The PDK used here is ASAP7 with modified .lib files: the timing, capacitance and power values were changed, while the .lef, .gds and wire RC files are unchanged. All results below are for the modified .lib, and differ from what the original PDK gives.

`config.mk`:
```
export PLATFORM = asap7
export DESIGN_NAME = imem_loader_flat
export DESIGN_NICKNAME = d
export VERILOG_FILES = /design/src/rtl/imem_loader_pkg.sv /design/src/rtl/imem_loader_if.sv /design/src/rtl/imem_loader_word_assembler.sv /design/src/rtl/imem_loader.sv /design/src/flat_wrapper.sv
export SDC_FILE = /design/constraint.sdc
export NUM_CORES = 1
export LEC_CHECK = 0
export BUFFER_PORTS_ARGS = -buffer_cell BUFx4_ASAP7_75t_R
export CORE_ASPECT_RATIO = 0.6
export CORE_MARGIN = 1
export CORE_UTILIZATION = 53
export CORNER = TC
export DETAILED_ROUTE_END_ITERATION = 10
export GPL_TIMING_DRIVEN = 0
export PLACE_DENSITY_LB_ADDON = 0.12
export SYNTH_ARGS = -nofsm -noshare
export SYNTH_HDL_FRONTEND = slang
export SYNTH_SLANG_ARGS = --single-unit
export TC_NLDM_LIB_FILES = /design/modified/asap7sc7p5t_AO_RVT_TT_nldm_211120.lib /design/modified/asap7sc7p5t_INVBUF_RVT_TT_nldm_220122.lib /design/modified/asap7sc7p5t_OA_RVT_TT_nldm_211120.lib /design/modified/asap7sc7p5t_SIMPLE_RVT_TT_nldm_211120.lib /design/modified/asap7sc7p5t_SEQ_RVT_TT_nldm_220123.lib
```
`constraint.sdc`:
```
# times in ps, capacitances in fF
create_clock -name clk1 -period 390 [get_ports clk1]
set_input_delay 58.5 -clock clk1 [delete_from_list [all_inputs] [get_ports clk1]]
set_output_delay 58.5 -clock clk1 [all_outputs]
set_load 5 [all_outputs]
```
`src/rtl/imem_loader_pkg.sv`:
```
// Shared types and constants for the instruction-memory loader.
// IMEM_LOADER_CHKSUM_EN adds the trailing checksum state.
package imem_loader_pkg;

  localparam int BYTES_PER_WORD = 4;
  localparam int DEF_BASE_ADDR  = 0;

  typedef enum logic [2:0] {
    ST_LEN   = 3'd0,
    ST_DATA  = 3'd1,
    ST_WRITE = 3'd2,
`ifdef IMEM_LOADER_CHKSUM_EN
    ST_CHK   = 3'd4,
`endif
    ST_DONE  = 3'd3
  } state_e;

  function automatic logic is_last_lane(input logic [1:0] idx);
    return idx == 2'(BYTES_PER_WORD - 1);
  endfunction

endpackage

```
`src/rtl/imem_loader_if.sv`:
```
// Byte-stream valid/ready channel feeding the loader.
interface imem_loader_if;
  logic       in_valid;
  logic [7:0] in_data;
  logic       in_ready;

  modport master (output in_valid, output in_data, input in_ready);
  modport slave  (input in_valid, input in_data, output in_ready);
endinterface

```
`src/rtl/imem_loader_word_assembler.sv`:
```
// Little-endian byte-to-word lane register; o_word_ready flags the byte
// completing a word, and o_word already contains that byte.
module imem_loader_word_assembler
  import imem_loader_pkg::*;
(
  input  logic        i_clk,
  input  logic        i_rst,
  input  logic        i_clr,
  input  logic        i_byte_en,
  input  logic [7:0]  i_byte,
  output logic [31:0] o_word,
  output logic        o_word_ready
);

  logic [23:0] r_lanes;
  logic [1:0]  r_idx;

  assign o_word_ready = i_byte_en && is_last_lane(r_idx);
  assign o_word       = {i_byte, r_lanes};

  always_ff @(posedge i_clk) begin
    if (!i_rst || i_clr) begin
      r_lanes <= 24'd0;
      r_idx   <= 2'd0;
    end else if (o_word_ready) begin
      r_lanes <= 24'd0;
      r_idx   <= 2'd0;
    end else if (i_byte_en) begin
      r_lanes[8*r_idx +: 8] <= i_byte;
      r_idx                 <= r_idx + 2'd1;
    end
  end

endmodule

```
`src/rtl/imem_loader.sv`:
```
// Loads a length-prefixed byte stream into instruction memory, holding the core
// until done. IMEM_LOADER_CHKSUM_EN adds a trailing XOR checksum and chk_err.
module imem_loader
  import imem_loader_pkg::*;
#(
  parameter int ADDR_W    = 8,
  parameter int DATA_W    = 32,
  parameter int BASE_ADDR = DEF_BASE_ADDR
) (
  input  logic              clk1,
  input  logic              rst,
  imem_loader_if.slave      byte_if,
  input  logic              load_req,
  output logic              mem_we,
  output logic [ADDR_W-1:0] mem_addr,
  output logic [DATA_W-1:0] mem_wdata,
  output logic              core_hold,
  output logic              done,
  output logic [ADDR_W:0]   word_cnt
`ifdef IMEM_LOADER_CHKSUM_EN
  , output logic            chk_err
`endif
);

  localparam logic [ADDR_W-1:0] BASE = ADDR_W'(BASE_ADDR);

  state_e              r_state, w_state_nxt, w_state_last;
  logic                r_in_ready, r_mem_we, r_core_hold, r_done;
  logic [ADDR_W-1:0]   r_mem_addr;
  logic [DATA_W-1:0]   r_mem_wdata;
  logic [ADDR_W:0]     r_word_cnt;
  logic [7:0]          r_remaining;
  logic                w_xfer, w_reload, w_byte_en, w_word_ready;
  logic [31:0]         w_word;
  logic                w_in_ready_nxt, w_mem_we_nxt, w_done_nxt, w_core_hold_nxt;
  logic                w_chk_err_nxt;
`ifdef IMEM_LOADER_CHKSUM_EN
  logic [7:0]          r_chk;
  logic                r_chk_err;
`endif

  assign w_xfer    = byte_if.in_valid && r_in_ready;
  assign w_reload  = (r_state == ST_DONE) && load_req;
  assign w_byte_en = w_xfer && (r_state == ST_DATA);

  imem_loader_word_assembler u_asm (
    .i_clk        (clk1),
    .i_rst        (rst),
    .i_clr        (w_reload),
    .i_byte_en    (w_byte_en),
    .i_byte       (byte_if.in_data),
    .o_word       (w_word),
    .o_word_ready (w_word_ready)
  );

`ifdef IMEM_LOADER_CHKSUM_EN
  assign w_state_last = ST_CHK;
`else
  assign w_state_last = ST_DONE;
`endif

  always_ff @(posedge clk1) begin
    if (!rst) r_state <= ST_LEN;
    else      r_state <= w_state_nxt;
  end

  always_comb begin
    w_state_nxt = r_state;
    case (r_state)
      ST_LEN:   if (w_xfer) w_state_nxt = (byte_if.in_data == 8'd0) ? ST_DONE : ST_DATA;
                else        w_state_nxt = r_state;
      ST_DATA:  if (w_word_ready) w_state_nxt = ST_WRITE;
                else              w_state_nxt = r_state;
      ST_WRITE: if (r_remaining == 8'd1) w_state_nxt = w_state_last;
                else                     w_state_nxt = ST_DATA;
`ifdef IMEM_LOADER_CHKSUM_EN
      ST_CHK:   if (w_xfer) w_state_nxt = ST_DONE;
                else        w_state_nxt = r_state;
`endif
      ST_DONE:  if (load_req) w_state_nxt = ST_LEN;
                else          w_state_nxt = r_state;
      default:  w_state_nxt = ST_LEN;
    endcase
  end

  // Outputs are decoded from the next state so the registered copies line up with it.
  always_comb begin
    w_in_ready_nxt = (w_state_nxt == ST_LEN) || (w_state_nxt == ST_DATA);
`ifdef IMEM_LOADER_CHKSUM_EN
    w_in_ready_nxt = w_in_ready_nxt || (w_state_nxt == ST_CHK);
    w_chk_err_nxt  = r_chk_err;
    if (w_reload)                               w_chk_err_nxt = 1'b0;
    else if ((r_state == ST_CHK) && w_xfer)     w_chk_err_nxt = (byte_if.in_data != r_chk);
    else                                        w_chk_err_nxt = r_chk_err;
`else
    w_chk_err_nxt  = 1'b0;
`endif
    w_mem_we_nxt    = (w_state_nxt == ST_WRITE);
    w_done_nxt      = (w_state_nxt == ST_DONE);
    w_core_hold_nxt = !w_done_nxt || w_chk_err_nxt;
  end

  always_ff @(posedge clk1) begin
    if (!rst) begin
      r_in_ready  <= 1'b1;
      r_mem_we    <= 1'b0;
      r_done      <= 1'b0;
      r_core_hold <= 1'b1;
      r_mem_addr  <= BASE;
      r_mem_wdata <= '0;
      r_word_cnt  <= '0;
      r_remaining <= 8'd0;
    end else begin
      r_in_ready  <= w_in_ready_nxt;
      r_mem_we    <= w_mem_we_nxt;
      r_done      <= w_done_nxt;
      r_core_hold <= w_core_hold_nxt;
      if (w_reload) begin
        r_mem_addr <= BASE;
        r_word_cnt <= '0;
      end else if (r_state == ST_WRITE) begin
        r_mem_addr  <= r_mem_addr + ADDR_W'(1);
        r_word_cnt  <= r_word_cnt + (ADDR_W+1)'(1);
        r_remaining <= r_remaining - 8'd1;
      end
      if ((r_state == ST_LEN) && w_xfer) r_remaining <= byte_if.in_data;
      if (w_word_ready) r_mem_wdata <= DATA_W'(w_word);
    end
  end

`ifdef IMEM_LOADER_CHKSUM_EN
  // Running XOR covers the length byte and every data byte.
  always_ff @(posedge clk1) begin
    if (!rst) begin
      r_chk     <= 8'd0;
      r_chk_err <= 1'b0;
    end else begin
      r_chk_err <= w_chk_err_nxt;
      if ((r_state == ST_LEN) && w_xfer)  r_chk <= byte_if.in_data;
      else if (w_byte_en)                 r_chk <= r_chk ^ byte_if.in_data;
    end
  end
  assign chk_err = r_chk_err;
`endif

  assign byte_if.in_ready = r_in_ready;
  assign mem_we           = r_mem_we;
  assign mem_addr         = r_mem_addr;
  assign mem_wdata        = r_mem_wdata;
  assign core_hold        = r_core_hold;
  assign done             = r_done;
  assign word_cnt         = r_word_cnt;

endmodule

```
`src/flat_wrapper.sv`:
```
// flat-port wrapper written by rule: the top's interface ports become plain ports
module imem_loader_flat import imem_loader_pkg::*;
#(
  parameter int ADDR_W    = 8,
  parameter int DATA_W    = 32,
  parameter int BASE_ADDR = DEF_BASE_ADDR
)
  (clk1, rst, load_req, mem_we, mem_addr, mem_wdata, core_hold, done, word_cnt, byte_if_in_valid, byte_if_in_data, byte_if_in_ready);
  imem_loader_if byte_if_i ();
  input  logic clk1;
  input  logic rst;
  input  logic load_req;
  output logic mem_we;
  output logic [ADDR_W-1:0] mem_addr;
  output logic [DATA_W-1:0] mem_wdata;
  output logic core_hold;
  output logic done;
  output logic [ADDR_W:0] word_cnt;
  input wire logic [$bits(byte_if_i.in_valid)-1:0] byte_if_in_valid;
  input wire logic [$bits(byte_if_i.in_data)-1:0] byte_if_in_data;
  output wire logic [$bits(byte_if_i.in_ready)-1:0] byte_if_in_ready;
  assign byte_if_i.in_valid = byte_if_in_valid;
  assign byte_if_i.in_data = byte_if_in_data;
  assign byte_if_in_ready = byte_if_i.in_ready;
  imem_loader #(.ADDR_W(ADDR_W), .DATA_W(DATA_W), .BASE_ADDR(BASE_ADDR)) u_core (.clk1(clk1), .rst(rst), .byte_if(byte_if_i), .load_req(load_req), .mem_we(mem_we), .mem_addr(mem_addr), .mem_wdata(mem_wdata), .core_hold(core_hold), .done(done), .word_cnt(word_cnt));
endmodule
```
`asap7_excerpts/config.mk`:
```
# From asap7/config.mk (excerpt)
# The design's config.mk overrides what is set with ?=.
export DONT_USE_CELLS          = *x1p*_ASAP7* *xp*_ASAP7*
export DONT_USE_CELLS          += SDF* ICG*
export IO_PLACER_H             ?= M4
export IO_PLACER_V             ?= M5
export PLACE_DENSITY ?= 0.60
export MIN_ROUTING_LAYER       ?= M2
export MIN_CLK_ROUTING_LAYER   ?= M4
export MAX_ROUTING_LAYER       ?= M7
```
`asap7_excerpts/tech.lef`:
```
# From asap7/lef/asap7_tech_1x_201209.lef (excerpt)
LAYER M2
  TYPE ROUTING ;
  DIRECTION HORIZONTAL ;
  WIDTH 0.018 ;
  PITCH 0.045 0.036 ;
END M2
LAYER M3
  TYPE ROUTING ;
  DIRECTION VERTICAL ;
  PITCH 0.036 ;
  WIDTH 0.018 ;
END M3
LAYER M4
  TYPE ROUTING ;
  DIRECTION HORIZONTAL ;
  PITCH 0.048 ;
  WIDTH 0.024 ;
END M4
LAYER M5
  TYPE ROUTING ;
  DIRECTION VERTICAL ;
  PITCH 0.048 ;
  WIDTH 0.024 ;
END M5
LAYER M6
  TYPE ROUTING ;
  DIRECTION HORIZONTAL ;
  PITCH 0.064 ;
  WIDTH 0.032 ;
END M6
LAYER M7
  TYPE ROUTING ;
  DIRECTION VERTICAL ;
  PITCH 0.064 ;
  WIDTH 0.032 ;
  TYPE ROUTING ;
  DIRECTION VERTICAL ;
END M7
# From asap7/lef/asap7sc7p5t_28_R_1x_220121a.lef (excerpt)
SITE asap7sc7p5t
  CLASS CORE ;
  SIZE 0.054 BY 0.270 ;
END asap7sc7p5t
```
`asap7_excerpts/setRC.tcl`:
```
# From asap7/setRC.tcl (excerpt)
# kohm/um and fF/um, for estimates until the routed wires are extracted.
set_layer_rc -layer M2 -resistance 4.62311E-02 -capacitance 1.84542E-01
set_layer_rc -layer M3 -resistance 3.63251E-02 -capacitance 1.53955E-01
set_layer_rc -layer M4 -resistance 2.03083E-02 -capacitance 1.89434E-01
set_layer_rc -layer M5 -resistance 1.93005E-02 -capacitance 1.71593E-01
set_layer_rc -layer M6 -resistance 1.18619E-02 -capacitance 1.76146E-01
set_layer_rc -layer M7 -resistance 1.25311E-02 -capacitance 1.47030E-01
set_wire_rc -signal -resistance 3.23151E-02 -capacitance 1.73323E-01
set_wire_rc -clock -resistance 5.13971E-02 -capacitance 1.44549E-01
```
`asap7_excerpts/modified/cells.lib`:
```
/* Modified .lib (not the original ASAP7 values) */
/* Excerpt of the modified library that the flow read. Cells: for some kinds of gate, the type with
   the most instances after synthesis of the first run. It also covers part of the worst setup path
   after layout of the first run. Some of that path's arcs have their delay table, with only the
   index points near the path's slews and loads. Where several tables fit an arc's edges, the
   slowest sets its delay; tables that set no delay on this path are left out. The other tables are
   samples, cut to their first index points. All files have the units and conditions of the first.
   Other cells, attributes and tables are omitted. */
/* /design/modified/asap7sc7p5t_AO_RVT_TT_nldm_211120.lib (modified) */
library (asap7sc7p5t_AO_RVT_TT_nldm_211120) {
  delay_model : table_lookup;
  capacitive_load_unit (1,ff);
  leakage_power_unit : "1pW";
  time_unit : "1ps";
  voltage_unit : "1V";
  nom_voltage : 0.7;
  lu_table_template (delay_template_7x7_x1) {
    variable_1 : input_net_transition;
    variable_2 : total_output_net_capacitance;
  }
  cell (AO21x1_ASAP7_75t_R) {
    area : 0.08748;
    leakage_power () {
      value : 325.172;
    }
    pin (Y) {
      direction : output;
      function : "(A1 * A2) + (B)";
      timing () {
        related_pin : "A1";
        timing_sense : positive_unate;
        timing_type : combinational;
        cell_rise (delay_template_7x7_x1) {
          index_1 ("5, 10");
          index_2 ("0.72, 1.44");
          values ( \
            "16.9968, 20.3328", \
            "18.1262, 21.4606" \
          );
        }
      }
    }
    pin (A1) {
      direction : input;
      capacitance : 0.517103;
    }
    pin (A2) {
      direction : input;
      capacitance : 0.530119;
    }
    pin (B) {
      direction : input;
      capacitance : 0.530785;
    }
  }
}
/* /design/modified/asap7sc7p5t_INVBUF_RVT_TT_nldm_220122.lib (modified) */
library (asap7sc7p5t_INVBUF_RVT_TT_nldm_211120) {
  lu_table_template (delay_template_7x7_x1) {
    variable_1 : input_net_transition;
    variable_2 : total_output_net_capacitance;
  }
  power_lut_template (power_template_7x7_x1) {
    variable_1 : input_transition_time;
    variable_2 : total_output_net_capacitance;
  }
  cell (BUFx2_ASAP7_75t_R) {
    area : 0.0729;
    leakage_power () {
      value : 199.182;
    }
    pin (Y) {
      direction : output;
      function : "A";
      internal_power () {
        related_pin : "A";
        rise_power (power_template_7x7_x1) {
          index_1 ("5, 10, 20");
          index_2 ("1.44, 2.88, 5.76");
          values ( \
            "0.135559, 0.142041, 0.147895", \
            "0.132715, 0.13866, 0.145289", \
            "0.126798, 0.130592, 0.134849" \
          );
        }
      }
    }
    pin (A) {
      direction : input;
      capacitance : 0.373995;
    }
  }
  cell (BUFx3_ASAP7_75t_R) {
    area : 0.08748;
    pin (Y) {
      direction : output;
      function : "A";
      timing () {
        related_pin : "A";
        timing_sense : positive_unate;
        timing_type : combinational;
        cell_fall (delay_template_7x7_x1) {
          index_1 ("10, 20");
          index_2 ("1.44, 2.88");
          values ( \
            "22.1828, 24.8853", \
            "26.6472, 29.326" \
          );
        }
      }
    }
    pin (A) {
      direction : input;
      capacitance : 0.440713;
    }
  }
  cell (INVx1_ASAP7_75t_R) {
    area : 0.04374;
    leakage_power () {
      value : 70.5991;
    }
    pin (Y) {
      direction : output;
      function : "!A";
      timing () {
        related_pin : "A";
        timing_sense : negative_unate;
        timing_type : combinational;
        cell_rise (delay_template_7x7_x1) {
          index_1 ("5, 10, 20");
          index_2 ("0.72, 1.44");
          values ( \
            "12.4329, 17.7142", \
            "15.6588, 20.9086", \
            "20.8678, 27.4835" \
          );
        }
      }
    }
    pin (A) {
      direction : input;
      capacitance : 0.582732;
    }
  }
}
/* /design/modified/asap7sc7p5t_OA_RVT_TT_nldm_211120.lib (modified) */
library (asap7sc7p5t_OA_RVT_TT_nldm_211120) {
  lu_table_template (delay_template_7x7_x1) {
    variable_1 : input_net_transition;
    variable_2 : total_output_net_capacitance;
  }
  power_lut_template (power_template_7x7_x1) {
    variable_1 : input_transition_time;
    variable_2 : total_output_net_capacitance;
  }
  cell (OA211x2_ASAP7_75t_R) {
    area : 0.11664;
    leakage_power () {
      value : 291.541;
    }
    pin (Y) {
      direction : output;
      function : "(A1 * B * C) + (A2 * B * C)";
      timing () {
        related_pin : "B";
        timing_sense : positive_unate;
        timing_type : combinational;
        when : "(A1 * A2 * C)";
        cell_fall (delay_template_7x7_x1) {
          index_1 ("10, 20, 40");
          index_2 ("1.44, 2.88, 5.76");
          values ( \
            "40.5189, 44.9659, 51.9951", \
            "44.1494, 48.5749, 55.6518", \
            "52.5006, 56.8676, 64.0004" \
          );
        }
      }
      internal_power () {
        related_pin : "C";
        when : "(!A1 * A2 * B)";
        rise_power (power_template_7x7_x1) {
          index_1 ("5, 10, 20");
          index_2 ("1.44, 2.88, 5.76");
          values ( \
            "0.089401, 0.0923376, 0.0960895", \
            "0.0884646, 0.0914673, 0.095477", \
            "0.0877977, 0.0905701, 0.0943387" \
          );
        }
      }
    }
    pin (A1) {
      direction : input;
      capacitance : 0.468568;
    }
    pin (A2) {
      direction : input;
      capacitance : 0.496232;
    }
    pin (B) {
      direction : input;
      capacitance : 0.37806;
    }
    pin (C) {
      direction : input;
      capacitance : 0.388276;
    }
  }
}
/* /design/modified/asap7sc7p5t_SIMPLE_RVT_TT_nldm_211120.lib (modified) */
library (asap7sc7p5t_SIMPLE_RVT_TT_nldm_211120) {
  lu_table_template (delay_template_7x7_x1) {
    variable_1 : input_net_transition;
    variable_2 : total_output_net_capacitance;
  }
  cell (AND2x4_ASAP7_75t_R) {
    area : 0.1458;
    pin (Y) {
      direction : output;
      function : "(A * B)";
      timing () {
        related_pin : "B";
        timing_sense : positive_unate;
        timing_type : combinational;
        cell_fall (delay_template_7x7_x1) {
          index_1 ("10, 20");
          index_2 ("5.76, 11.52");
          values ( \
            "34.9881, 42.9873", \
            "40.499, 48.2749" \
          );
        }
      }
    }
    pin (A) {
      direction : input;
      capacitance : 0.715974;
    }
    pin (B) {
      direction : input;
      capacitance : 0.690492;
    }
  }
  cell (AND3x1_ASAP7_75t_R) {
    area : 0.08748;
    leakage_power () {
      value : 231.748;
    }
    pin (Y) {
      direction : output;
      function : "(A * B * C)";
    }
    pin (A) {
      direction : input;
      capacitance : 0.412828;
    }
    pin (B) {
      direction : input;
      capacitance : 0.387111;
    }
    pin (C) {
      direction : input;
      capacitance : 0.386603;
    }
  }
  cell (NAND2x1_ASAP7_75t_R) {
    area : 0.08748;
    leakage_power () {
      value : 173.347;
    }
    pin (Y) {
      direction : output;
      function : "(!A) + (!B)";
      timing () {
        related_pin : "A";
        timing_sense : negative_unate;
        timing_type : combinational;
        cell_rise (delay_template_7x7_x1) {
          index_1 ("5, 10, 20");
          index_2 ("0.72, 1.44, 2.88");
          values ( \
            "16.292, 20.9458, 30.0228", \
            "18.9852, 23.7918, 32.8384", \
            "24.7286, 29.4446, 38.6033" \
          );
        }
      }
    }
    pin (A) {
      direction : input;
      capacitance : 0.782245;
    }
    pin (B) {
      direction : input;
      capacitance : 0.782361;
    }
  }
  cell (NOR2x1_ASAP7_75t_R) {
    area : 0.08748;
    leakage_power () {
      value : 149.354;
    }
    pin (Y) {
      direction : output;
      function : "(!A * !B)";
      timing () {
        related_pin : "A";
        timing_sense : negative_unate;
        timing_type : combinational;
        cell_rise (delay_template_7x7_x1) {
          index_1 ("5, 10, 20");
          index_2 ("0.72, 1.44");
          values ( \
            "13.4844, 17.5607", \
            "15.669, 19.7775", \
            "19.1375, 23.7092" \
          );
        }
      }
    }
    pin (A) {
      direction : input;
      capacitance : 0.781061;
    }
    pin (B) {
      direction : input;
      capacitance : 0.7934;
    }
  }
  cell (OR2x2_ASAP7_75t_R) {
    area : 0.08748;
    pin (Y) {
      direction : output;
      function : "(A) + (B)";
      timing () {
        related_pin : "A";
        timing_sense : positive_unate;
        timing_type : combinational;
        cell_fall (delay_template_7x7_x1) {
          index_1 ("5, 10");
          index_2 ("1.44, 2.88, 5.76");
          values ( \
            "37.9656, 43.5626, 52.8148", \
            "40.2064, 45.7867, 55.0616" \
          );
        }
      }
    }
    pin (A) {
      direction : input;
      capacitance : 0.486448;
    }
    pin (B) {
      direction : input;
      capacitance : 0.499933;
    }
  }
  cell (OR3x1_ASAP7_75t_R) {
    area : 0.08748;
    leakage_power () {
      value : 243.015;
    }
    pin (Y) {
      direction : output;
      function : "(A) + (B) + (C)";
    }
    pin (A) {
      direction : input;
      capacitance : 0.567849;
    }
    pin (B) {
      direction : input;
      capacitance : 0.53094;
    }
    pin (C) {
      direction : input;
      capacitance : 0.531214;
    }
  }
  cell (OR5x1_ASAP7_75t_R) {
    area : 0.11664;
    pin (Y) {
      direction : output;
      function : "(A) + (B) + (C) + (D) + (E)";
      timing () {
        related_pin : "B";
        timing_sense : positive_unate;
        timing_type : combinational;
        cell_fall (delay_template_7x7_x1) {
          index_1 ("10, 20, 40");
          index_2 ("0.72, 1.44, 2.88");
          values ( \
            "67.3928, 74.7979, 86.5995", \
            "70.8517, 78.2644, 90.0785", \
            "78.0058, 85.3153, 97.1195" \
          );
        }
      }
    }
    pin (A) {
      direction : input;
      capacitance : 0.495995;
    }
    pin (B) {
      direction : input;
      capacitance : 0.45088;
    }
    pin (C) {
      direction : input;
      capacitance : 0.449286;
    }
    pin (D) {
      direction : input;
      capacitance : 0.449891;
    }
    pin (E) {
      direction : input;
      capacitance : 0.485706;
    }
  }
  cell (XNOR2x2_ASAP7_75t_R) {
    area : 0.16038;
    leakage_power () {
      value : 473.074;
    }
    pin (Y) {
      direction : output;
      function : "(A * B) + (!A * !B)";
      timing () {
        related_pin : "A";
        timing_sense : positive_unate;
        timing_type : combinational;
        when : "B";
        cell_rise (delay_template_7x7_x1) {
          index_1 ("5, 10, 20");
          index_2 ("1.44, 2.88");
          values ( \
            "31.5052, 36.8221", \
            "33.1663, 38.4826", \
            "36.4007, 41.6993" \
          );
        }
      }
    }
    pin (A) {
      direction : input;
      capacitance : 0.739218;
    }
    pin (B) {
      direction : input;
      capacitance : 0.714664;
    }
  }
}
/* /design/modified/asap7sc7p5t_SEQ_RVT_TT_nldm_220123.lib (modified) */
library (asap7sc7p5t_SEQ_RVT_TT_nldm_220123) {
  lu_table_template (delay_template_7x7) {
    variable_1 : input_net_transition;
    variable_2 : total_output_net_capacitance;
  }
  power_lut_template (passive_power_template_7x1) {
    variable_1 : input_transition_time;
  }
  cell (DFFHQNx1_ASAP7_75t_R) {
    area : 0.2916;
    leakage_power () {
      value : 408.932;
    }
    pin (QN) {
      direction : output;
      function : "IQN";
      timing () {
        related_pin : "CLK";
        timing_sense : non_unate;
        timing_type : rising_edge;
        cell_fall (delay_template_7x7) {
          index_1 ("20, 40, 80");
          index_2 ("0.72, 1.44");
          values ( \
            "85.1873, 94.0306", \
            "94.7149, 103.544", \
            "107.741, 116.619" \
          );
        }
      }
    }
    pin (CLK) {
      direction : input;
      capacitance : 0.417768;
      internal_power () {
        when : "(!D * !QN)";
        fall_power (passive_power_template_7x1) {
          index_1 ("5, 10");
          values ( \
            "0.401686, 0.399284" \
          );
        }
      }
    }
    pin (D) {
      direction : input;
      capacitance : 0.491763;
    }
    ff (IQN,IQNN) {
      clocked_on : "CLK";
      next_state : "!D";
    }
  }
}
```
(results with the modified .lib)
# Word level (Yosys, flattened, before mapping)
# Cells that the tools add are included.
[word_totals]
register_bits = 90
latchBits = 0
ramBits = 0
mem_bits_ro = 0
out_inout_bits = 53
mem_count = 0
[op_classes]
n_addsub = 5
multipliers = 0
n_div = 0
order_cmp = 0
eq_ne = 9
shift = 2
muxes = 10
n_bitwise = 1
n_reduce_logical = 16
[op_table]
columns = ["operator", "count"]
rows = [
  ["5-bit negation with 34-bit output", 1],
  ["8-bit by 34-bit variable shift with 24-bit output, first input constant", 1],
  ["8-bit by 34-bit indexed part select with 24-bit output", 1],
  ["24-bit bitwise mux", 1],
  ["8-bit two-way mux", 3],
  ["3-bit by 2-bit == test with 1-bit output, second input constant", 4],
  ["3-bit one-hot mux with 4 select lines", 1],
  ["9-bit by 1-bit adder with 9-bit output, second input constant", 1],
  ["3-bit two-way mux", 3],
  ["8-bit by 1-bit adder with 8-bit output, second input constant", 1],
  ["8-bit by 1-bit == test with 1-bit output, second input constant", 1],
  ["8-bit zero test", 1],
  ["8-bit by 1-bit subtractor with 8-bit output, second input constant", 1],
  ["3-bit by 1-bit == test with 1-bit output, second input constant", 2],
  ["3-bit zero test", 2],
  ["1-bit logical AND", 5],
  ["2-bit two-way mux", 2],
  ["2-bit OR reduction", 2],
  ["2-bit by 1-bit adder with 2-bit output, second input constant", 1],
  ["2-bit == test, second input constant", 1],
  ["1-bit zero test", 2],
  ["1-bit logical OR", 2],
  ["2-bit by 1-bit != test with 1-bit output, second input constant", 1],
  ["2-bit AND reduction", 1],
  ["other kinds (2)", 2],
]

# Depth between registers and ports, before layout
# Gate-level depths: netlist of the first run.
[logic_depth]
word_depth = 7
ltp_mapped = 8
ltp_nobuf = 4

# By module
# From an unflattened synthesis of the first run, not the netlist that was laid out.
[hier_totals]
cells_unflattened = 565
hier_area_um2 = 68.118
[by_module_without_submodules]
columns = ["mod", "n_inst", "cells_per_inst", "area_each_um2"]
rows = [
  ["imem_loader", 1, 385, 46.452],
  ["imem_loader_word_assembler", 1, 180, 21.666],
]

# Worst setup path after synthesis of the first run
# No wires, ideal clock.
[synth_path]
path_type = "register to register"
from = "register u_core.u_asm.r_idx[1]"
to = "register u_core.r_mem_wdata[27], in the netlist u_core.mem_wdata[27]"
setup_ps = 28.5
arrival_time_ps = 363.0
required_time_ps = 361.5
slack_ps = -1.5
stages_incl_launch_ff = 9
path_buffers = 4
cell_sequence = "DFFHQNx1 > BUFx6f > OR2x2 > OR5x1 > BUFx3 > BUFx2 > NAND2x1 > OA211x2 > BUFx2"
[synth_via]
elab_chain_len = 2
[synth_rtl]
columns = ["element", "line_no", "text"]
rows = [
  ["start: declaration", "imem_loader_word_assembler.sv:16", "logic [1:0] r_idx;"],
  ["start signal: assignment", "imem_loader_word_assembler.sv:30", "r_idx <= r_idx + 2'd1;"],
  ["2-bit == test", "imem_loader_pkg.sv:19", "return idx == 2'(BYTES_PER_WORD - 1);"],
  ["1-bit logical AND", "imem_loader_word_assembler.sv:18", "assign o_word_ready = i_byte_en && is_last_lane(r_idx);"],
  ["end signal: assignment", "imem_loader.sv:127", "if (w_word_ready) r_mem_wdata <= DATA_W'(w_word);"],
  ["end: declaration", "imem_loader.sv:30", "logic [DATA_W-1:0] r_mem_wdata;"],
]
# No other way between the ends.
# A chain may end at the register's enable or synchronous reset.

# Worst setup path in the final report of the first run
[layout_path]
from = "register u_core.u_asm.r_idx[1]"
to = "register u_core.u_asm.r_lanes[17]"
[layout_via]
elab_chain_len = 3
[layout_rtl]
columns = ["element", "line_no", "text"]
rows = [
  ["5-bit negation with 34-bit output or 2-bit == test (tied branches)", "imem_loader_word_assembler.sv:29, imem_loader_pkg.sv:19", ""],
  ["8-bit by 34-bit indexed part select with 24-bit output (tied with other cells)", "imem_loader_word_assembler.sv:29", "r_lanes[8*r_idx +: 8] <= i_byte;"],
  ["24-bit bitwise mux or 2-bit OR reduction (tied branches)", "n/a", ""],
  ["end signal: indexed assignment", "imem_loader_word_assembler.sv:29", ""],
  ["end: declaration", "imem_loader_word_assembler.sv:15", "logic [23:0] r_lanes;"],
]
# Several ways; a longest one is shown, not always the timed one.

# Use of the excerpt's cells after synthesis of the first run
[synth_cells_by_type]
columns = ["cell_type", "count", "area_um2"]
rows = [
  ["INVx1", 93, 4.068],
  ["DFFHQNx1", 89, 25.952],
  ["BUFx2", 74, 5.395],
  ["OA211x2", 58, 6.765],
  ["NAND2x1", 42, 3.674],
  ["AO21x1", 27, 2.362],
  ["BUFx3", 27, 2.362],
  ["OR3x1", 19, 1.662],
  ["AND3x1", 15, 1.312],
  ["OR5x1", 5, 0.583],
  ["NOR2x1", 5, 0.437],
  ["OR2x2", 5, 0.437],
  ["XNOR2x2", 4, 0.642],
  ["AND2x4", 1, 0.146],
  ["types not in the excerpt (18)", 79, 9.769],
  ["total", 543, 65.566],
]

# Worst setup path after layout of the first run, arc by arc
# Loads are pin plus wire capacitance. Wire resistance can move a delay away from a plain table lookup.
[layout_path_start]
path_type = "register to register"
launch_clk_at_ps = 76.1
[layout_path_arcs]
columns = ["cell_type", "pins", "edges", "input_wire_delay_ps", "input_slew_ps", "fanout", "load_cap_fF", "arc_delay_ps"]
rows = [
  ["DFFHQNx1", "CLK -> QN", "rise -> fall", 0.0, 32.2, 1, 0.95, 93.8],
  ["BUFx6f", "A -> Y", "fall -> fall", 0.1, 34.5, 2, 1.69, 29.8],
  ["OR2x2", "A -> Y", "fall -> fall", 0.2, 9.1, 1, 0.81, 37.3],
  ["OR5x1", "B -> Y", "fall -> fall", 0.1, 16.3, 1, 1.17, 74.2],
  ["BUFx6f", "A -> Y", "fall -> fall", 0.1, 31.9, 5, 6.69, 33.3],
  ["AND2x4", "B -> Y", "fall -> fall", 0.4, 16.2, 6, 5.93, 38.2],
  ["BUFx6f", "A -> Y", "fall -> fall", 1.0, 26.1, 5, 2.82, 27.8],
  ["OA211x2", "B -> Y", "fall -> fall", 0.4, 10.2, 1, 0.51, 37.7],
  ["BUFx3", "A -> Y", "fall -> fall", 0.0, 13.5, 1, 0.54, 22.1],
]
[layout_capture]
arrival_time_ps = 472.5
required_time_ps = 467.6
slack_ps = -5.0

(results with the modified .lib)
==> results of run 1 <==
[flip-flops by register name (all words and copies together), names as in the netlist]
| signal | flops |
|---|---|
| u_core.u_asm.r_lanes | 24 |
| u_core.r_remaining | 8 |
| u_core.u_asm.r_idx | 2 |
| u_core.mem_addr | 8 |
| u_core.r_state | 2 |
| u_core.word_cnt | 9 |
| u_core.mem_wdata | 32 |
| u_core.core_hold | 1 |
| u_core.mem_we | 1 |
| u_core.byte_if.in_ready | 1 |
| u_core.done | 1 |
[worst reg2reg max path, stage by stage, from the launching register on]
cell      delay, ps
DFFHQNx1         94
BUFx6f           30
OR2x2            38
OR5x1            74
BUFx6f           33
AND2x4           39
BUFx6f           29
OA211x2          38
BUFx3            22
[cells in the mapped netlist (all sizes together)]
library cell / instances
BUF: 105
INV: 96
DFFHQN: 89
OA211: 58
NAND2: 42
AO21: 27
OR3: 19
AND3: 15
AND2: 12
AND5: 9
OA21: 9
AND4: 7
OR4: 7
AOI21: 6
NOR2: 5
OAI21: 5
OR2: 5
OR5: 5
AO32: 4
OA31: 4
XNOR2: 4
AO221: 3
AO31: 2
AOI221: 2
AO211: 1
AOI22: 1
NAND3: 1
[timing repair]
| action | 4_1_cts | 5_1_grt |
|---|---|---|
| hold buffers | 0 | 0 |
| pin swaps | 5 | 7 |
| endpoints found under the setup margin | 63 | 61 |
| setup buffers | 7 | 3 |
| cloned | 1 | 1 |
| gates resized for setup | 20 | 30 |
[per-layer routing]
metal,share of wire [%],global-route usage [%]
M2,45,25.0
M3,42,16.5
M4,11,3.37
M5,2.7,2.28
M6,0,0
M7,0,0
[stage by stage]
step / worst slack, ps / area (µm²) / power, mW / TNS, ps
finish: -4.95 / 77.4 / 0.379 / -30.3
global route: -12.2 / 77.4 / 0.391 / -340
CTS: -5.94 / 77.2 / 0.382 / -59.7
detailed placement: -26.0 / 73.5 / 0.251 / -963
global placement: -21.6 / 73.5 / 0.251 / -839
floorplan: 2.06 / 65.6 / 0.241 / 0
[cell families (layout without fill, tap and decap cells)]
group / Yosys count / after routing / synth area share, %
buffers and inverters: 201 / 272 / 19.2
XOR/XNOR: 4 / 4 / 0.978
AO/OA/AOI/OAI: 122 / 122 / 21.9
AND/OR/NAND/NOR: 127 / 127 / 18.3
flip-flops: 89 / 89 / 39.6
[cell type report]
type	instances	area, µm²
inverter	96	4.29
clock buffer	10	1.06
buffer	88	7.70
sequential	89	26.0
tap	62	1.81
timing repair buffer	72	7.87
fill	662	42.3
clock inverter	6	0.802
multi-input combinational	253	28.0
[path summary, 6_finish.rpt]
kind                                           end
min reg2reg        u_core.mem_addr[5]$_SDFFE_PP0P_
max reg2reg  u_core.u_asm.r_lanes[17]$_SDFFE_PP0P_
max          u_core.u_asm.r_lanes[17]$_SDFFE_PP0P_
min                u_core.word_cnt[8]$_SDFFE_PP0P_
[power breakdown]
group          switching [mW]  leakage, nW  internal, mW
Sequential            0.00245         34.8         0.192
Combinational          0.0283          117        0.0208
Clock                  0.0922         2.85        0.0426
==> metrics list, run 1 <==
* TritonCTS Buffers: 9
- Worst Min Path Start: load_req
- Setup repair after global routing could not meet its margin everywhere.
- The synthesized design contains 89 register bits.
- Violated checks: setup timing
- For this design the static power due to leakage is around 150 nW.
- By area the synthesized netlist is led by DFFHQNx1 40%, OA211x2 10%, BUFx2 8.2%.
* Sequential-to-total area share from yosys stat: around two fifths
- H-tree levels: 3
- Synth Net Count: 555
- The worst setup path is captured at a flop.
- The flow ran to the end, but the final reports show violations.
- Master cell of the clock root buffer: BUFx4
- Synth unique cells: 32
- The cell that appears most often on the critical path is BUFx6f.
- Gate count after technology mapping: 543
- The slowest stage of the critical path is the DFFHQNx1 cell.
- Before antenna repair, the detailed router went through 4 iterations.
* Final setup margin: -4.95 ps
- For the worst-skew pair, the clock arrives at the later sink with an insertion delay of about 77 ps.
* Wire length of the first global-routing pass: around 2100 µm
- Once placement completed, the tool counted placed cells totaling between 600 and 700.
* Peak VDD IR: 1.65 mV
- For this run, the post-layout net count is 621.
- Yosys top cell area share: about 40%
- Overall routing resource usage: 9.62%
- Worst-case register-to-register setup slack: -5 ps
* DR vias/cell: ~7
* Worst Hold Margin: ~16 ps
* Layout overhead on the synthesized area: 18.1%
- Post-synthesis cell area: approximately 66 µm²
- Pin count of the biggest net entering global routing: 17
* MaxCap Viol Count: 0
- Horizontal extent of the die: between 15 and 20 µm
- Core box area: 120 µm²
* TritonCTS sink count: between 80 and 90
- The floorplan step set the die height to roughly 11 µm.
* Crit path arrival time: approximately 470 ps
* Clock Tree Buf Depth: 2
- Leaving out fill and tap cells, the most frequent cell in the layout is INVx1.
* Worst clock skew: 4.80 ps
- Once detail routing completed, the nets flagged for antenna violations numbered 0.
- The critical path contains buffers and inverters numbering 4 combined.
* Final Max Slew Viols: 0
* Critical path depth: 8
* Wire length on M4: 146 µm
- Total M3 wirelength after detailed routing: ~560 µm
* CTS clock-pin slew for the worst setup and hold paths: between 30 and 40 ps
- CP startpoint kind: flop
* Routed vias: 4743
* Initial DRC count: 75
* Setup violations, final: 23
* Floorplan row count: 31
- Worst reg-to-reg path cell count: 8
- Data on the critical path is required at its endpoint by 468 ps.
- Dividing total power by cell area gives a power density of 4890 mW/mm².
* WL final: roughly 1300 µm
- After detailed routing, the average wire length per cell comes to approximately 2.0 µm.
* Antenna diode count: 0
* Avg Cell Area, Syn: about 0.12 µm²
* Clock period minus worst slack: approximately 390 ps
- For this run, the number of Yosys warnings is 1.
* Vias in the first global route: about 4300
* Finished Layout Cells: 676
- The cell family contributing the most delay on the critical path is simple AND/OR/NAND/NOR gates.
* Initial core utilization: a little over half
- At the end of routability-driven placement, the weighted congestion stood at roughly 0.57.
- Final Hold Fails: 0
- M2 wire length: 593 µm
- Leading cell types in the layout, fill and taps excluded: 92 x INVx1, 89 x DFFHQNx1, 69 x BUFx4
- For this run, design rule violations remaining after detail routing come to 0.
- Utilization after layout: between 60% and 70%
* Worst setup startpoint: u_core.u_asm.r_idx[1]$_SDFFE_PP0P_
- Delay of the slowest cell on the worst path: approximately 94 ps
- Clock tree from TritonCTS: built
- Library cell with the largest summed area after synthesis: DFFHQNx1
- Peak clock frequency supported by timing: around 2500 MHz
- The min-delay analysis places its worst path in the category input pin to flop.
* I/O Buffers: 60
* Share of the cycle needed by the critical path after routing: 101%
- Along the worst path, the maximum fanout reaches 6.
- Slew headroom: between 50% and 60%
* Placed wire-length estimate after detailed placement: around 980 µm
- CP cell instances: BUFx6f -> OR2x2 -> OR5x1 -> BUFx6f -> AND2x4 -> BUFx6f -> OA211x2 -> BUFx3
- Fraction of layout cells with a size suffix above 1: a little under half
* # IOs: 65
- Total overflow reported by the global router: 0
- Count of cells along the worst hold path: 3
* Critical register-to-register path startpoint: u_core.u_asm.r_idx[1]$_SDFFE_PP0P_
- The die covers roughly 170 µm².
- Crit path kind: flop to flop
- Transition time of the tightest slew-check pin: 145 ps
Note: power is estimated with default switching activity, not from simulation.
==> run 2: changes to the inputs <==
Settings changed: CORE_UTILIZATION 53 to 54.
Clock period 390 ps to 480 ps, I/O delays scaled along.
(results with the modified .lib)
==> metrics list, run 2 (same netlist as run 1, synthesis figures left out) <==
- Data on the critical path arrives at its endpoint at just under 500 ps.
* Cell area after layout: about 75 µm²
- After detailed routing, the wire length on M2 is approximately 550 µm.
- Initial DRC count: 120
* Final Max Slew Viols: 0
- P per Cell Area: between 4000 and 5000 mW/mm²
- Delay of the slowest cell on the worst path: between 100 and 150 ps
* Placer Congestion: 0.560
- Setup repair after global routing left no endpoint under its margin.
- Vias in the first global route: 4311
* DR vias/cell: between 7 and 8
* MaxCap Viol Count: 0
- The count of nets left with antenna violations once routing finished came out at 0.
* Combined buffer and inverter count along the critical path: 4
* WL final: between 1000 and 1500 µm
- CTS clock-pin slew for the worst setup and hold paths: 34 ps
- Worst clock skew: between 5 and 6 ps
- Detailed routing inserted a total of 4795 vias.
- Summed over all nets, the switching power comes to slightly below 0.1 mW.
* Master cell of the clock root buffer: BUFx4
- The flow ran to the end, and the final reports show no timing, DRC or antenna violations.
* Initial core utilization: 55.4%
* Switching part of the total: roughly 33%
* Wire length on M4: 186 µm
* Worst-Skew Late Latency: 78 ps
* Crit path kind: flop to flop
- In the global route stage, overall resource usage came out at under 10%.
- The floorplan has 31 rows.
- The worst path in the final design needs a cycle of approximately 430 ps, including I/O delays and setup.
- Total iterations of the first detailed-routing run: 4
* CP startpoint kind: flop
- For this run the aggregate overflow at the end of global routing stands at 0.
- Count of hold buffers inserted by post-cts repair: 0
* Number of flip-flops under the largest register name: 32
* Die Height: around 11 µm
* Seq pwr share: a little over half
- Data required time of the critical path: 539 ps
- For this run, the top clock speed supported by timing is around 2300 MHz.
- Max stage delay cell, worst path: DFFHQNx1
- From left edge to right edge, the die measures between 15 and 20 µm.
- Clock Tree Buf Depth: 2
- Placed wire-length estimate after detailed placement: approximately 1000 µm
* Cts repair resizes: 0
- TritonCTS sink count: 89
- Leaving out fill and tap cells, the most frequent cell in the layout is INVx1.
* Pin count of the biggest net entering global routing: 16
- The tightest min-delay check is of the input pin to flop type.
- The first global-routing pass estimated 2050 µm of wire.
- Highest net fanout along the worst path: 10
- Setup violations remaining at the end of the flow were counted as 0.
* # IOs: 65
- The kind of cell with the highest combined delay along the critical path is buffers and inverters.
- From synthesis to final layout, the design area changed by 14.6%.
- The worst-case IR drop observed on VDD is 1.19 mV.
* CP cell instances: INVx1 -> OR5x1 -> BUFx3 -> BUFx2 -> NAND2x1 -> OA211x2 -> BUFx2
- Leading cell types in the layout, fill and taps excluded: 93 x INVx1, 89 x DFFHQNx1, 74 x BUFx2
- Critical Path End Type: flop
- H-tree levels: 3
- Clock tree from TritonCTS: built
* Most frequent cell on the critical path: BUFx2
* Share of the cycle needed by the critical path after routing: around nine tenths
* Combinational share of power: between 10% and 20%
* Nets: around 630
- Dividing the detail-routed wire length by the instance count gives between 1.5 and 2 µm.
- Total M3 wirelength after detailed routing: around 540 µm
* Static Leak: around 140 nW
* Total die area: 171 µm²
- In the final timing run, aggregate negative setup slack is 0 ps.
- The number of antenna diodes in the final layout is 0.
- Cells with a size suffix above 1 make up between 40 and 50% of the layout.
- For the pin with the worst max-slew slack, the measured transition is 153 ps.
* Dpl cell area: 73.5 µm²
- The number of failing hold endpoints at the final stage came to 0.
* DR DRC count: 0
- The internal power of the cells totals about 0.20 mW.
- Core box area: around 120 µm²
* Count of buffers added by post-CTS timing repair for setup: 0
- Clock tree synthesis inserted a total of 9 buffers.
- The worst pin sits at a relative slew slack of between 50% and 60%.
- I/O Buffers: 60
- Of the total power, the clock network draws about 34%.
## run 2: changes by cell type in the layout (fill, tap and decap cells not counted), moves of 2 or more
| cell | previous run | this run |
|---|---|---|
| BUFx3 | 17 | 27 |
| NAND2x2 | 15 | 0 |
| BUFx12f | 2 | 0 |
| BUFx2 | 60 | 74 |
| NAND2x1 | 27 | 42 |
| BUFx6f | 22 | 4 |
| INVx3 | 3 | 1 |
| INVx2 | 2 | 4 |
| INVx5 | 2 | 0 |
## run 2: per-stage QoR
step           setup WS, ps  util [%]  hold WS (ps)  instances  total power [mW]
6_report               49.8      63.4          28.1        680             0.301
5_1_grt                31.0      63.4          26.6        680             0.309
4_1_cts                55.1      63.4          28.4        680             0.300
3_5_place_dp           61.4      62.1          89.6        665             0.205
3_3_place_gp           58.2      62.1          88.7        665             0.204
2_1_floorplan          88.5         -          84.8        543             0.196
## run 2: worst paths after layout
kind	cells past startpoint	startpoint	slack, ps	end
worst min register to register	1	u_core.mem_addr[5]$_SDFFE_PP0P_	87	u_core.mem_addr[5]$_SDFFE_PP0P_
worst max-delay path	7	u_core.r_state[1]$_SDFF_PN0_	50	u_core.mem_wdata[27]$_SDFFE_PN0P_
worst min-delay path	3	load_req	28	u_core.word_cnt[8]$_SDFFE_PP0P_
worst max register to register	7	u_core.r_state[1]$_SDFF_PN0_	50	u_core.mem_wdata[27]$_SDFFE_PN0P_
## run 2: layer usage
metal / GRT usage (%) / up-vias / part of all wire (%)
M6: 0 / 0 / 0
M5: 2.51 / 0 / 3.1
M3: 15.9 / 355 / 41
M4: 4.29 / 59 / 14
M7: 0 / - / 0
M2: 23.5 / 2498 / 42
M1: - / 1883 / -
## run 2: worst register-to-register path, delay by kind of cell (launching register included)
family | cells | stage delay, ps
buffers and inverters | 4 | 147
flip-flops | 1 | 122
AND/OR/NAND/NOR | 2 | 111
AO/OA/AOI/OAI | 1 | 33
## run 2: power by group through the flow
stage	clock (mW)	sequential [mW]	combinational, mW
2_1_floorplan	0	0.165	0.0312
3_3_place_gp	0	0.165	0.0384
3_5_place_dp	0	0.165	0.0392
4_1_cts	0.103	0.159	0.0393
5_1_grt	0.109	0.159	0.0416
6_report	0.102	0.159	0.0399
## run 2: area by class of cell
cell class	count	area, µm²
fill	640	43.3
multi-input combinational	253	27.0
sequential	89	26.0
buffer	105	8.34
clock inverter	6	0.714
inverter	96	4.24
tap	62	1.81
timing repair buffer	60	6.12
clock buffer	9	0.919
==> run 3: changes to the inputs <==
--- a/config.mk
+++ b/config.mk
@@ -8,5 +8,7 @@
 export BUFFER_PORTS_ARGS = -buffer_cell BUFx4_ASAP7_75t_R
+export CELL_PAD_IN_SITES_DETAIL_PLACEMENT = 0
+export CELL_PAD_IN_SITES_GLOBAL_PLACEMENT = 2
 export CORE_ASPECT_RATIO = 0.6
 export CORE_MARGIN = 1
-export CORE_UTILIZATION = 54
+export CORE_UTILIZATION = 40
 export CORNER = TC
--- a/constraint.sdc
+++ b/constraint.sdc
@@ -4,2 +4,2 @@
 set_output_delay 72 -clock clk1 [all_outputs]
-set_load 5 [all_outputs]
+set_load 0.5 [all_outputs]
(results with the modified .lib)
==> metrics list, run 3 (same netlist as run 1, synthesis figures left out) <==
- Post-place setup slack: 55.6 ps
- Fill cell count: a little under 900
* Data required time of the critical path: about 540 ps
* Floorplan row count: 36
- In the layout the commonest cells are 93 x INVx1, 89 x DFFHQNx1, 74 x BUFx2.
* Combinational share of power: 13.2%
* DR DRC count: 0
- At the end of the flow, the number of nets in the layout was about 630.
* Crit path arrival time: 495 ps
- # IOs: between 60 and 70
- Dividing the detail-routed wire length by the instance count gives approximately 2.0 µm.
* Seq pwr share: between 50% and 60%
- The number of setup buffers added after CTS is 0.
* Register Area: approximately 26 µm²
- Vias in the first global route: 4307
* Highest net fanout along the worst path: 10
* Critical Path End Type: flop
* DR vias/cell: 6.88
- Wire length of the first global-routing pass: roughly 2200 µm
- For this run, the detailed router's first-pass iteration total came to 3.
- CTS built an H-tree with a depth of 3.
* TritonCTS sink count: 89
- Across every metal layer, demand over resource in global routing totals under 10%.
* Antenna diode count: 0
* Core box area: between 150 and 200 µm²
- The min-delay analysis places its worst path in the category input pin to flop.
- WL final: between 1000 and 1500 µm
- Pin count of the biggest net entering global routing: 16
- Placed wire-length estimate after detailed placement: ~1000 µm
- CTS clock-pin slew for the worst setup and hold paths: ~32 ps
* Final Hold Fails: 0
- The worst setup path is of the flop to flop kind.
* Worst Min Path Start: load_req
- MaxCap Viol Count: 0
- Final Max Slew Viols: 0
- Internal power comes to slightly above 0.2 mW.
* Setup violations, final: 0
- The first routing iteration left 89 violations.
* Peak VDD IR: around 2.1 mV
- Static Leak: between 100 and 150 nW
* Clock period minus worst slack: between 400 and 500 ps
- The clock passes through at most 2 buffers.
- The share of total power dissipated in the clock network is between 30% and 40%.
- In this run the clock root is driven by a BUFx4.
* Worst-Skew Late Latency: roughly 77 ps
* Layout overhead on the synthesized area: 15.1%
- Of the cells placed in the final design, the portion with a size suffix greater than 1 is 45.2%.
* CP startpoint kind: flop
- Final setup margin: 46.2 ps
* Die Height: roughly 12 µm
- Net Switching: a little under 0.1 mW
- Number of flip-flops under the largest register name: 32
- Worst setup startpoint: u_core.r_state[1]$_SDFF_PN0_
- Port buffering added 60 buffers.
* Peak clock frequency supported by timing: between 2000 and 2500 MHz
- P per Cell Area: around 4000 mW/mm²
- In this run the critical register-to-register path is launched from u_core.r_state[1]$_SDFF_PN0_.
- Cts repair resizes: 0
* Placer Congestion: 0.594
- Initial core utilization: 41.0%
- Status: finished clean
- Share of the cycle needed by the critical path after routing: between 90% and 100%
- Total overflow reported by the global router: 0
- Sum of negative setup slack: 0 ps
- The final route contains approximately 4800 vias.
- The floorplan step defined a die boundary enclosing about 220 µm².
- Transition time of the tightest slew-check pin: ~150 ps
* Count of hold buffers inserted by post-cts repair: 0
- In this run the tightest slew margin relative to its limit is a little over half.
- Remaining number of nets flagged by the antenna check after routing: 0
- Horizontal extent of the die: 18.5 µm
* Most common cell after layout, fill and taps aside: INVx1
* Worst clock skew: roughly 5.5 ps
- Summing all multi-input logic gate instances after layout gives roughly 27 µm².
- Switching part of the total: between 30% and 40%
- RSZ-0062 raised after global routing: false
* Clock tree from TritonCTS: built
- TritonCTS Buffers: 9
==> run 3: changes by cell type in the layout (fill, tap and decap cells not counted) <==
cell,before,now
BUFx3,27,28
INVx2,4,5
INVx4,3,1
INVx5,0,1
==> run 3: through the flow <==
step | hold WS [ps] | area [µm²] | power [mW] | util [%] | std cells
4_1_cts | 27.3 | 75.5 | 0.306 | 47.2 | 691
6_report | 29.3 | 75.5 | 0.303 | 47.2 | 691
3_3_place_gp | 89.1 | 73.8 | 0.205 | 46.1 | 675
3_5_place_dp | 89.8 | 73.8 | 0.205 | 46.1 | 675
5_1_grt | 27.2 | 75.5 | 0.315 | 47.2 | 691
2_1_floorplan | 84.8 | 65.6 | 0.196 | - | 543
==> run 3: path summary, 6_finish.rpt <==
| check | to | slack [ps] | cells past startpoint |
|---|---|---|---|
| worst max-delay path | u_core.mem_wdata[29]$_SDFFE_PN0P_ | 46 | 7 |
| worst min-delay path | u_core.word_cnt[8]$_SDFFE_PP0P_ | 29 | 3 |
| worst max register to register | u_core.mem_wdata[29]$_SDFFE_PN0P_ | 46 | 7 |
| worst min register to register | u_core.mem_addr[5]$_SDFFE_PP0P_ | 87 | 1 |
==> run 3: layout make-up <==
type | instances | share of cell area [%]
sequential | 89 | 34.4
buffer | 105 | 11.0
clock buffer | 10 | 1.33
timing repair buffer | 60 | 8.11
multi-input combinational | 253 | 35.8
tap | 72 | 2.78
inverter | 96 | 5.62
clock inverter | 6 | 0.927
==> run 3: power groups by stage <==
stage,logic (mW),clock network [mW],registers [mW]
floorplan,0.0311,0,0.165
global placement,0.0393,0,0.165
detailed placement,0.0396,0,0.165
CTS,0.0398,0.108,0.158
global route,0.0422,0.114,0.159
finish,0.0400,0.105,0.159
==> run 3: critical path, cell delays in order, from the launching register on <==
cell	delay (ps)
DFFHQNx1	123
INVx1	50
OR5x1	84
BUFx3	33
BUFx2	43
NAND2x1	27
OA211x2	34
BUFx2	21
==> run 3: metal layers <==
layer | routed length (µm) | GRT usage (%) | vias up
M3 | 542 | 12.9 | 267
M4 | 120 | 2.86 | 46
M7 | 0 | 0 | -
M2 | 703 | 21.6 | 2560
M5 | 46 | 2.12 | 0
M1 | - | - | 1884
M6 | 0 | 0 | 0
